==> src/rtl/mcdf_pkg.sv <==
// Shared types and constants for the MCDF packet receiver.
package mcdf_pkg;

  localparam int unsigned LEN_WIDE       = 6;
  localparam int unsigned CHID_WIDE      = 2;
  localparam int unsigned MCDF_DATA_WIDE = 32;

  typedef enum logic [1:0] {
    S_IDLE,
    S_GRANT,
    S_WAIT_START,
    S_RECV
  } rcv_state_e;

  typedef struct packed {
    logic [CHID_WIDE-1:0]      chid;
    logic                      last;
    logic [MCDF_DATA_WIDE-1:0] data;
  } buf_entry_t;

endpackage

==> src/rtl/mcdf_pkt_rcv_if.sv <==
// Formatter-side request/data bus and sink-side word stream of the packet receiver.
interface mcdf_fmt_if #(
  parameter int unsigned DATA_WIDE = 32
);
  logic                           fmt_req;
  logic [mcdf_pkg::CHID_WIDE-1:0] fmt_chid;
  logic [mcdf_pkg::LEN_WIDE-1:0]  fmt_length;
  logic                           fmt_start;
  logic                           fmt_end;
  logic [DATA_WIDE-1:0]           fmt_data;
  logic                           fmt_grant;

  modport master (
    output fmt_req, fmt_chid, fmt_length, fmt_start, fmt_end, fmt_data,
    input  fmt_grant
  );

  modport slave (
    input  fmt_req, fmt_chid, fmt_length, fmt_start, fmt_end, fmt_data,
    output fmt_grant
  );
endinterface

interface mcdf_pkt_if #(
  parameter int unsigned DATA_WIDE = 32
);
  logic                           pkt_valid;
  logic [DATA_WIDE-1:0]           pkt_data;
  logic [mcdf_pkg::CHID_WIDE-1:0] pkt_chid;
  logic                           pkt_last;
  logic                           pkt_ready;

  modport master (
    output pkt_valid, pkt_data, pkt_chid, pkt_last,
    input  pkt_ready
  );

  modport slave (
    input  pkt_valid, pkt_data, pkt_chid, pkt_last,
    output pkt_ready
  );
endinterface

==> src/rtl/mcdf_pkt_buf.sv <==
// Synchronous FIFO of {chid, last, data} entries with occupancy output.
module mcdf_pkt_buf
  import mcdf_pkg::*;
#(
  parameter int unsigned PTR_WIDE = 6
) (
  input  logic              clk,
  input  logic              rst_n,
  input  logic              push_i,
  input  buf_entry_t        push_entry_i,
  input  logic              pop_i,
  output buf_entry_t        head_o,
  output logic              valid_o,
  output logic [PTR_WIDE:0] occ_o
);

  localparam int unsigned DEPTH = 1 << PTR_WIDE;

  buf_entry_t          mem_q [DEPTH];
  logic [PTR_WIDE-1:0] wr_q, rd_q;
  logic [PTR_WIDE:0]   occ_q;
  logic                do_pop;

  // The receiver only grants packets that fit, so push never meets a full buffer.
  assign do_pop = pop_i && (occ_q != '0);

  always_ff @(posedge clk) begin
    if (push_i) mem_q[wr_q] <= push_entry_i;
  end

  always_ff @(posedge clk or negedge rst_n) begin
    if (!rst_n) begin
      wr_q  <= '0;
      rd_q  <= '0;
      occ_q <= '0;
    end else begin
      if (push_i) wr_q <= wr_q + 1'b1;
      if (do_pop) rd_q <= rd_q + 1'b1;
      case ({push_i, do_pop})
        2'b10:   occ_q <= occ_q + 1'b1;
        2'b01:   occ_q <= occ_q - 1'b1;
        default: ;
      endcase
    end
  end

  // Head is forced to zero when empty so the outputs read as reset values.
  assign valid_o = (occ_q != '0);
  assign head_o  = valid_o ? mem_q[rd_q] : '0;
  assign occ_o   = occ_q;

endmodule

==> src/rtl/mcdf_pkt_rcv.sv <==
// MCDF packet receiver: grants formatter packets that fit the buffer, checks framing, re-emits words.
module mcdf_pkt_rcv
  import mcdf_pkg::*;
#(
  parameter int unsigned DATA_WIDE     = MCDF_DATA_WIDE,
  parameter int unsigned BUF_PTR_WIDE  = 6,
  parameter int unsigned START_TIMEOUT = 16
) (
  input  logic              clk,
  input  logic              rst_n,
  mcdf_fmt_if.slave         fmt,
  mcdf_pkt_if.master        pkt,
  output logic              err_len,
  output logic              err_timeout,
  input  logic              err_clr,
  output logic [7:0]        pkt_cnt0,
  output logic [7:0]        pkt_cnt1,
  output logic [7:0]        pkt_cnt2
);

  localparam int unsigned DEPTH   = 1 << BUF_PTR_WIDE;
  localparam int unsigned TO_WIDE = $clog2(START_TIMEOUT + 1);

  rcv_state_e           state_q, state_d;
  logic [CHID_WIDE-1:0] chid_q, chid_d;
  logic [LEN_WIDE-1:0]  len_q, len_d;
  logic [LEN_WIDE-1:0]  wcnt_q, wcnt_d;
  logic [TO_WIDE-1:0]   to_q, to_d;
  logic                 grant_q;
  logic                 err_len_q, err_to_q;
  logic [7:0]           cnt0_q, cnt1_q, cnt2_q;

  logic                 set_len, set_to, close, push, len_hit;
  buf_entry_t           push_entry, head;
  logic                 buf_valid;
  logic [BUF_PTR_WIDE:0] occ, free_words;

  // Free space comes from registered occupancy; pops can only add room.
  assign free_words = (BUF_PTR_WIDE + 1)'(DEPTH) - occ;

  always_comb begin
    state_d    = state_q;
    chid_d     = chid_q;
    len_d      = len_q;
    wcnt_d     = wcnt_q;
    to_d       = to_q;
    push       = 1'b0;
    set_len    = 1'b0;
    set_to     = 1'b0;
    close      = 1'b0;
    len_hit    = 1'b0;
    push_entry = '{chid: chid_q, last: 1'b0, data: fmt.fmt_data};

    case (state_q)
      S_IDLE: begin
        if (fmt.fmt_req) begin
          if (fmt.fmt_length == '0) begin
            set_len = 1'b1;
          end else if (free_words >= (BUF_PTR_WIDE + 1)'(fmt.fmt_length)) begin
            state_d = S_GRANT;
            chid_d  = fmt.fmt_chid;
            len_d   = fmt.fmt_length;
          end
        end
      end
      S_GRANT: begin
        state_d = S_WAIT_START;
        to_d    = '0;
      end
      S_WAIT_START: begin
        if (fmt.fmt_start) begin
          push    = 1'b1;
          wcnt_d  = LEN_WIDE'(1);
          state_d = S_RECV;
        end else if (to_q == TO_WIDE'(START_TIMEOUT - 1)) begin
          set_to  = 1'b1;
          state_d = S_IDLE;
        end else begin
          to_d = to_q + 1'b1;
        end
      end
      S_RECV: begin
        push   = 1'b1;
        wcnt_d = wcnt_q + 1'b1;
        if (fmt.fmt_start) set_len = 1'b1;
      end
      default: state_d = S_IDLE;
    endcase

    // Close-out is shared by the first word and RECV words so length-1 packets need no extra state.
    if (push) begin
      len_hit = (wcnt_d == len_q);
      if (len_hit || fmt.fmt_end) begin
        close           = 1'b1;
        push_entry.last = 1'b1;
        state_d         = S_IDLE;
        if (len_hit != fmt.fmt_end) set_len = 1'b1;
      end
    end
  end

  always_ff @(posedge clk or negedge rst_n) begin
    if (!rst_n) begin
      state_q   <= S_IDLE;
      chid_q    <= '0;
      len_q     <= '0;
      wcnt_q    <= '0;
      to_q      <= '0;
      grant_q   <= 1'b0;
      err_len_q <= 1'b0;
      err_to_q  <= 1'b0;
      cnt0_q    <= '0;
      cnt1_q    <= '0;
      cnt2_q    <= '0;
    end else begin
      state_q   <= state_d;
      chid_q    <= chid_d;
      len_q     <= len_d;
      wcnt_q    <= wcnt_d;
      to_q      <= to_d;
      grant_q   <= (state_d == S_GRANT);
      err_len_q <= err_clr ? 1'b0 : (err_len_q | set_len);
      err_to_q  <= err_clr ? 1'b0 : (err_to_q | set_to);
      if (close) begin
        case (chid_q)
          2'd0:    cnt0_q <= cnt0_q + 1'b1;
          2'd1:    cnt1_q <= cnt1_q + 1'b1;
          2'd2:    cnt2_q <= cnt2_q + 1'b1;
          default: ;
        endcase
      end
    end
  end

  mcdf_pkt_buf #(
    .PTR_WIDE (BUF_PTR_WIDE)
  ) u_buf (
    .clk          (clk),
    .rst_n        (rst_n),
    .push_i       (push),
    .push_entry_i (push_entry),
    .pop_i        (buf_valid && pkt.pkt_ready),
    .head_o       (head),
    .valid_o      (buf_valid),
    .occ_o        (occ)
  );

  assign fmt.fmt_grant = grant_q;
  assign pkt.pkt_valid = buf_valid;
  assign pkt.pkt_data  = head.data;
  assign pkt.pkt_chid  = head.chid;
  assign pkt.pkt_last  = head.last;
  assign err_len       = err_len_q;
  assign err_timeout   = err_to_q;
  assign pkt_cnt0      = cnt0_q;
  assign pkt_cnt1      = cnt1_q;
  assign pkt_cnt2      = cnt2_q;

endmodule

==> src/flat_wrapper.sv <==
// flat-port wrapper written by rule: the top's interface ports become plain ports
module mcdf_pkt_rcv_flat import mcdf_pkg::*;
#(
  parameter int unsigned DATA_WIDE     = MCDF_DATA_WIDE,
  parameter int unsigned BUF_PTR_WIDE  = 6,
  parameter int unsigned START_TIMEOUT = 16
)
  (clk, rst_n, err_len, err_timeout, err_clr, pkt_cnt0, pkt_cnt1, pkt_cnt2, fmt_fmt_req, fmt_fmt_chid, fmt_fmt_length, fmt_fmt_start, fmt_fmt_end, fmt_fmt_data, fmt_fmt_grant, pkt_pkt_valid, pkt_pkt_data, pkt_pkt_chid, pkt_pkt_last, pkt_pkt_ready);
  mcdf_fmt_if #(.DATA_WIDE(DATA_WIDE)) fmt_i ();
  mcdf_pkt_if #(.DATA_WIDE(DATA_WIDE)) pkt_i ();
  input  logic clk;
  input  logic rst_n;
  output logic err_len;
  output logic err_timeout;
  input  logic err_clr;
  output logic [7:0] pkt_cnt0;
  output logic [7:0] pkt_cnt1;
  output logic [7:0] pkt_cnt2;
  input wire logic [$bits(fmt_i.fmt_req)-1:0] fmt_fmt_req;
  input wire logic [$bits(fmt_i.fmt_chid)-1:0] fmt_fmt_chid;
  input wire logic [$bits(fmt_i.fmt_length)-1:0] fmt_fmt_length;
  input wire logic [$bits(fmt_i.fmt_start)-1:0] fmt_fmt_start;
  input wire logic [$bits(fmt_i.fmt_end)-1:0] fmt_fmt_end;
  input wire logic [$bits(fmt_i.fmt_data)-1:0] fmt_fmt_data;
  output wire logic [$bits(fmt_i.fmt_grant)-1:0] fmt_fmt_grant;
  output wire logic [$bits(pkt_i.pkt_valid)-1:0] pkt_pkt_valid;
  output wire logic [$bits(pkt_i.pkt_data)-1:0] pkt_pkt_data;
  output wire logic [$bits(pkt_i.pkt_chid)-1:0] pkt_pkt_chid;
  output wire logic [$bits(pkt_i.pkt_last)-1:0] pkt_pkt_last;
  input wire logic [$bits(pkt_i.pkt_ready)-1:0] pkt_pkt_ready;
  assign fmt_i.fmt_req = fmt_fmt_req;
  assign fmt_i.fmt_chid = fmt_fmt_chid;
  assign fmt_i.fmt_length = fmt_fmt_length;
  assign fmt_i.fmt_start = fmt_fmt_start;
  assign fmt_i.fmt_end = fmt_fmt_end;
  assign fmt_i.fmt_data = fmt_fmt_data;
  assign fmt_fmt_grant = fmt_i.fmt_grant;
  assign pkt_pkt_valid = pkt_i.pkt_valid;
  assign pkt_pkt_data = pkt_i.pkt_data;
  assign pkt_pkt_chid = pkt_i.pkt_chid;
  assign pkt_pkt_last = pkt_i.pkt_last;
  assign pkt_i.pkt_ready = pkt_pkt_ready;
  mcdf_pkt_rcv #(.DATA_WIDE(DATA_WIDE), .BUF_PTR_WIDE(BUF_PTR_WIDE), .START_TIMEOUT(START_TIMEOUT)) u_core (.clk(clk), .rst_n(rst_n), .fmt(fmt_i), .pkt(pkt_i), .err_len(err_len), .err_timeout(err_timeout), .err_clr(err_clr), .pkt_cnt0(pkt_cnt0), .pkt_cnt1(pkt_cnt1), .pkt_cnt2(pkt_cnt2));
endmodule
==> config.mk <==
export PLATFORM = ihp-sg13g2
export DESIGN_NAME = mcdf_pkt_rcv_flat
export DESIGN_NICKNAME = d
export VERILOG_FILES = /design/src/rtl/mcdf_pkg.sv /design/src/rtl/mcdf_pkt_rcv_if.sv /design/src/rtl/mcdf_pkt_buf.sv /design/src/rtl/mcdf_pkt_rcv.sv /design/src/flat_wrapper.sv
export SDC_FILE = /design/constraint.sdc
export NUM_CORES = 2
export LEC_CHECK = 0
export BUFFER_PORTS_ARGS = -buffer_cell sg13g2_buf_2
export CORE_AREA = 18 18 530 635
export CTS_BUF_LIST = sg13g2_buf_16
export CTS_CLUSTER_SIZE = 6
export DETAILED_ROUTE_END_ITERATION = 10
export DIE_AREA = 0 0 548 653
export PLACE_DENSITY = 0.82
export SYNTH_ARGS = -nofsm -noshare
export SYNTH_HDL_FRONTEND = slang
export SYNTH_SLANG_ARGS = --single-unit
==> constraint.sdc <==
create_clock -name clk -period 2.3 [get_ports clk]
set_input_delay 0.345 -clock clk [delete_from_list [all_inputs] [get_ports clk]]
set_output_delay 0.345 -clock clk [all_outputs]
set_load 0.02 [all_outputs]
# [Word-level counts from Yosys, hierarchy flattened]
# Memories as Yosys holds them, arrays and structs flattened.
# Cells that the tools add are included.
[word_totals] regBits=67 latchBits=0 ram_bits=2240 mem_bits_ro=0 out_inout_bits=63 n_memories=1
[classes] addsub=10 n_mul=0 div_mod_pow=0 order_cmp=1 n_eq_ne=13 shift=0 mux=32 bitwise=3 reduce_logical=14
[memory_table] name="u_core.u_buf.mem_q" words=64 word_bits=35 rd=1 rd_ports_with_merged_regs=0 write_ports=1 line_no="mcdf_pkt_buf.sv:19" rtl="buf_entry_t mem_q [DEPTH];"
[op_table] operator="$mux 35" count=1
[op_table] operator="$add 8x1->8 const B" count=3
[op_table] operator="$add 6x1->6 const B" count=3
[op_table] operator="$mux 1" count=15
[op_table] operator="$mux 2" count=7
[op_table] operator="$pmux 7 s2" count=1
[op_table] operator="$pmux 6 s2" count=1
[op_table] operator="$mux 5" count=2
[op_table] operator="$pmux 5 s2" count=1
[op_table] operator="$eq 2x1->1 const B" count=4
[op_table] operator="$eq 2x2->1 const B" count=4
[op_table] operator="$add 7x1->7 const B" count=1
[op_table] operator="$ge 7x6->1" count=1
[op_table] operator="$reduce_bool 7->1" count=1
[op_table] operator="$sub 7x1->7 const B" count=1
[op_table] operator="$sub 7x7->7 const A" count=1
[op_table] operator="$eq 6x6->1" count=1
[op_table] operator="$logic_not 6->1" count=1
[op_table] operator="$mux 6" count=1
[op_table] operator="$pmux 2 s3" count=1
[op_table] operator="$reduce_and 2->1" count=3
[op_table] operator="$add 5x1->5 const B" count=1
[op_table] operator="$eq 5x4->1 const B" count=1
[op_table] operator="$logic_not 2->1" count=2
[op_table] operator="other kinds (10)" count=15

# [Longest topological paths before layout]
[depth] ltp_word=9 depth_mapped=16 depth_no_buf=11

# [Hierarchy]
# Synthesis repeated with hierarchy kept, for this count alone.
[hier_totals] cells_unflattened=7067 hier_area_um2=197982.1
[modules_own_cells] mod="mcdf_pkt_buf" n_inst=1 cells_per_inst=6790 area_each_um2=193163.2 seq_area_each_um2=110665.7
[modules_own_cells] mod="mcdf_pkt_rcv" n_inst=1 cells_per_inst=277 area_each_um2=4818.9 seq_area_each_um2=2351.5

# [Worst setup path before layout]
# Ideal clock, no wire load.
[synth_timing] kind="input-to-reg" from="input port fmt_fmt_start" to="register u_core.cnt1_q[6], in the netlist u_core.pkt_cnt1[6]" setup_time_ps=125 t_arrival_ps=1713 required_time_ps=2175 slack_ps=463 stages=14 path_cell_list="buf_4 -> o21ai_1 -> buf_8 -> and2_1 -> buf_2 -> or3_1 -> a221oi_1 -> nand4_1 -> buf_4 -> a21oi_2 -> buf_8 -> buf_16 -> nand4_1 -> xnor2_1"
[synth_via] elab_chain_cells=7
[synth_rtl] element="start, declared" line_no="flat_wrapper.sv:22" rtl="input wire logic [$bits(fmt_i.fmt_start)-1:0] fmt_fmt_start;"
[synth_rtl] element="$mux 6" line_no="mcdf_pkt_rcv.sv:71" rtl="if (fmt.fmt_start) begin"
[synth_rtl] element="$pmux 6 s2" line_no="mcdf_pkt_rcv.sv:54" rtl="case (state_q)"
[synth_rtl] element="$eq 6x6->1" line_no="mcdf_pkt_rcv.sv:92" rtl="len_hit = (wcnt_d == len_q);"
[synth_rtl] element="$logic_or 1x1->1" line_no="mcdf_pkt_rcv.sv:93" rtl="if (len_hit || fmt.fmt_end) begin"
[synth_rtl] element="$mux 1" line_no="mcdf_pkt_rcv.sv:93"
[synth_rtl] element="$mux 1 *" line_no="mcdf_pkt_rcv.sv:91" rtl="if (push) begin"
[synth_rtl] element="$reduce_and 2->1 (no source line) *"
[synth_rtl] element="end signal, assigned" line_no="mcdf_pkt_rcv.sv:127" rtl="2'd1: cnt1_q <= cnt1_q + 1'b1;"
[synth_rtl] element="end, declared" line_no="mcdf_pkt_rcv.sv:31" rtl="logic [7:0] cnt0_q, cnt1_q, cnt2_q;"
# Every way passes the cells marked *; elsewhere a longest branch is shown, timed or not.
# A chain may end at the register's enable or synchronous reset.

# [Final worst setup path]
[layout_timing] from="register u_core.u_buf.rd_q[0]" to="output port pkt_pkt_data[22]"
[layout_via] elab_chain_cells=2
[layout_rtl] element="start, declared" line_no="mcdf_pkt_buf.sv:20" rtl="logic [PTR_WIDE-1:0] wr_q, rd_q;"
[layout_rtl] element="start signal, assigned" line_no="mcdf_pkt_buf.sv:38" rtl="if (do_pop) rd_q <= rd_q + 1'b1;"
[layout_rtl] element="$mem_v2 64x35"
[layout_rtl] element="$mux 35" line_no="mcdf_pkt_buf.sv:49" rtl="assign head_o = valid_o ? mem_q[rd_q] : '0;"
[layout_rtl] element="end, declared" line_no="flat_wrapper.sv:27" rtl="output wire logic [$bits(pkt_i.pkt_data)-1:0] pkt_pkt_data;"
# Every way passes these cells.

==> impl_metrics.env <==
export IMPL_worstMarginPinSlew_ns=0.434
export IMPL_synth_cell_area_um2=194000
export IMPL_p_sw_mw=28.4
export IMPL_ys_ff_latch=2307
export IMPL_placementRows=162
export IMPL_ys_seq_area_share_pct=58.4
export IMPL_clock_root_buffer="buf_16"
export IMPL_ctsLongestPathBuffers=4
export IMPL_critical_path_arrival_ns=2.16
export IMPL_n_antenna_cell=0
export IMPL_vdd_drop_max_v=0.0124
export IMPL_grt_pass1_wl_um=607000
export IMPL_max_freq_mhz=400
export IMPL_metal4_length_um=20900
export IMPL_drv_slew=0
export IMPL_violations="fanout limit, setup timing"
export IMPL_seq_power_share_pct=45.5
export IMPL_setup_viol=35
export IMPL_clockPowerShare_pct=30.1
export IMPL_drt_initial_drc_count=4702
export IMPL_regArea_um2=113000
export IMPL_core_area_um2=313000
export IMPL_yosys_warnings=1
export IMPL_synthCells=6510
export IMPL_skew_ns=0.0156
export IMPL_status="complete, but fails checks"
export IMPL_io_pin_count=110
export IMPL_start_util_pct=61.8
export IMPL_yosys_top_cells_area="dfrbpq_1 (58%), mux2_1 (21%), mux4_1 (14%)"
export IMPL_timing_rr_end="u_core.pkt_cnt2[1]$_DFFE_PN0P_"
export IMPL_grt_max_degree=17
export IMPL_synth_most_common_cell="dfrbpq_1"
export IMPL_crit_type="reg -> out"
export IMPL_wire_per_inst_um=45.0
export IMPL_netSwitchingFraction_pct=19.8
export IMPL_port_buffers=109
export IMPL_place_hpwl_um=302000
export IMPL_ant_nets=0
export IMPL_hold_depth=2
export IMPL_path_cells="buf_16 -> buf_16 -> buf_16 -> buf_8 -> mux4_1 -> mux4_1 -> mux4_1 -> and2_1 -> buf_8"
export IMPL_crit_slowest_cell="mux4_1"
export IMPL_cts_made_buffers=466
export IMPL_final_period_utilization_pct=109
export IMPL_hold_class="in -> reg"
export IMPL_clock_sinks=2307
export IMPL_slew_headroom_pct=82.7
export IMPL_tritoncts="done"
export IMPL_dr_pass1_iters=5
export IMPL_hold_violations=0
export IMPL_rrSetupSlack_ns=0.18
export IMPL_insertion_delay_ns=0.48
export IMPL_cp_data_required_time_ns=1.96
export IMPL_tap_cell_count=0
export IMPL_grt_pass1_vias=68000
export IMPL_p_int_mw=115
export IMPL_fill_cells=9972
export IMPL_slowest_delay_ns=0.33
export IMPL_metal2_length_um=239000
export IMPL_highest_layer="Metal5"
export IMPL_antenna_found_initial=3
export IMPL_htree_levels=6
export IMPL_wl_um=439000
export IMPL_grt_overflow=0
export IMPL_num_vias=66100
export IMPL_timing_rr_start="u_core.state_q[1]$_DFF_PN0_"
export IMPL_wl_metal3_um=179000
export IMPL_total_power_mw=144
export IMPL_yosysTopAreaCell="dfrbpq_1"
export IMPL_nNetsFinal=9809
export IMPL_critPathLaunchType="register"
export IMPL_netlist_area_leader_share_pct=58.4
export IMPL_die_height_um=653
export IMPL_synthTopCellsByCount="dfrbpq_1 (2,307), mux2_1 (2,233), mux4_1 (731)"
export IMPL_rsz0062_at_grt="yes"
export IMPL_areaGrowthSynthToFinish_pct=25.6
export IMPL_cap_violations=0
export IMPL_drv_fanout=1
export IMPL_die_x_um=548
export IMPL_p_leak_nw=6730
export IMPL_synth_area_per_cell_um2=29.7
export IMPL_layout_setup_ws_ns=-0.202
export IMPL_power_density_nw_per_um2=592
export IMPL_clkTransAtPathRegs_ns=0.02
export IMPL_dieArea_um2=358000
export IMPL_multi_input_area_um2=72500
export IMPL_drive_gt1_share_pct=13.5
export IMPL_critPathMaxFanout=8
export IMPL_layout_min_cycle_time_ns=2.50
export IMPL_hold_path_end="u_core.u_buf.mem_q[63][3]$_DFFE_PP_"
export IMPL_crit_path_end_kind="output pin"
export IMPL_pre_cts_slack_ns=-0.0429
export IMPL_hp_start="fmt_fmt_data[3]"
export IMPL_globalplace_congestion=0.464
export IMPL_synth_cell_types=41
export IMPL_pwr_share_comb_pct=24.4
export IMPL_reg2regPathDepth=13
export IMPL_drc=0
export IMPL_track_usage_pct=14.9
export IMPL_vias_per_cell=6.77
export IMPL_synth_ff_type="dfrbpq_1"
-- registers in the layout (all words and copies together) (netlist names), 5 cells and up --
register            cells
u_core.u_buf.rd_q       6
u_core.to_q             5
u_core.pkt_cnt2         8
u_core.len_q            6
u_core.u_buf.mem_q   2240
u_core.pkt_cnt0         8
u_core.u_buf.wr_q       6
u_core.pkt_cnt1         8
u_core.wcnt_q           6
u_core.u_buf.occ_o      7
-- per-layer routing --
layer | vias to the layer above | track usage, %
Metal2 | 32800 | 38.2
Metal4 | 21 | 0.838
Metal3 | 2226 | 22.3
Metal1 | 31100 | -
Metal5 | - | 0.0337
-- how the worst max path moves through the flow --
stage / cells past startpoint / end / from / slack, ns
6_report: 9 / pkt_pkt_data[22] / u_core.u_buf.rd_q[0]$_DFFE_PN0P_ / -0.20
2_1_floorplan: 14 / u_core.pkt_cnt1[6]$_DFFE_PN0P_ / fmt_fmt_start / 0.46
3_5_place_dp: 10 / u_core.u_buf.mem_q[49][32]$_DFFE_PP_ / fmt_fmt_start / -0.04
3_3_place_gp: 10 / u_core.pkt_cnt2[6]$_DFFE_PN0P_ / fmt_fmt_start / 0.02
4_1_cts: 8 / pkt_pkt_data[16] / u_core.u_buf.rd_q[0]$_DFFE_PN0P_ / -0.32
5_1_grt: 8 / pkt_pkt_data[22] / u_core.u_buf.rd_q[1]$_DFFE_PN0P_ / -0.43
-- final cells by class --
cell class	instances	share of cell area, %
tie	2240	6.69
clock buffer	469	8.75
timing repair buffer	1338	8.21
sequential	2307	46.5
multi-input combinational	3391	29.8
inverter	18	0.0425
clock inverter	1	0.00448
-- worst max-delay path, delay by kind of cell, from the launching register on --
kind / cells / cell delay (ns)
buffers and inverters: 5 / 0.49
DFF: 1 / 0.23
muxes: 3 / 0.82
and+or+nand+nor: 1 / 0.13
-- power groups by stage --
stage / registers [mW] / clock network, mW / logic [mW]
2_1_floorplan: 64.5 / 0 / 24.4
3_3_place_gp: 65.3 / 0 / 30.2
3_5_place_dp: 65.6 / 0 / 30.6
4_1_cts: 65.3 / 42.9 / 34.1
5_1_grt: 65.8 / 44.5 / 36.3
6_report: 65.5 / 43.2 / 35.1
-- per-stage QoR --
step           setup TNS, ns  utilization [%]  instance area [µm²]  instances  hold WS (ns)
2_1_floorplan              0                -               210000       8749         0.258
3_3_place_gp               0             69.2               217000       9217         0.261
3_5_place_dp          -0.791             69.2               217000       9217         0.274
4_1_cts                -9.56             77.4               242000       9746       0.00369
5_1_grt               -12.11             77.6               243000       9764    -0.0000450
6_report               -3.17             77.6               243000       9764         0.139
-- cell families after synthesis --
kind of cell,share of synthesized area (%)
AOI/OAI and AO/OA,0.423
DFF,58.4
buffers and inverters,4.19
muxes,35.3
other,0.00375
and+or+nand+nor,1.31
xor gates and xnor gates,0.353
-- placed cells by master, fill, tap and decap left out, types with 2 or more instances in the layout --
master         netlist  final
or2_1                7      7
a21oi_1             24     18
tiehi                1   2240
and3_1               5      5
mux4_1             731    731
o21ai_1             44     44
and2_1              49     39
buf_16               5    562
xor2_1               7      7
buf_2              179    275
a21oi_2              2      8
dfrbpq_2             0      4
inv_1               17     17
nor2b_1             11     11
buf_1              452    504
a21o_1               5      5
a221oi_1             3      3
dfrbpq_1          2307   2303
mux2_1            2233   2233
nand2_1             85     85
nand4_1             11     11
nor3_1              14     14
and2_2               1     11
nand3_1             16     16
nand2b_1            14     14
dlygate4sd3_1        0     19
nor2_1              65     63
a22oi_1              6      6
nand2_2              3      3
xnor2_1             40     40
nand3b_1             3      3
inv_4                1      2
buf_4               92    140
buf_8               65    307
nor2_2               2      4
nor4_2               2      2
and4_1               2      2
-- what timing repair did --
item | CTS | global route
pin swaps | 13 | 9
setup buffers | 42 | 18
endpoints found under the hold margin | 32 | 3
hold buffers | 18 | 1
resized for setup | 373 | 49
setup endpoints to repair | 36 | 106
Power figures use the tool's default switching activity.
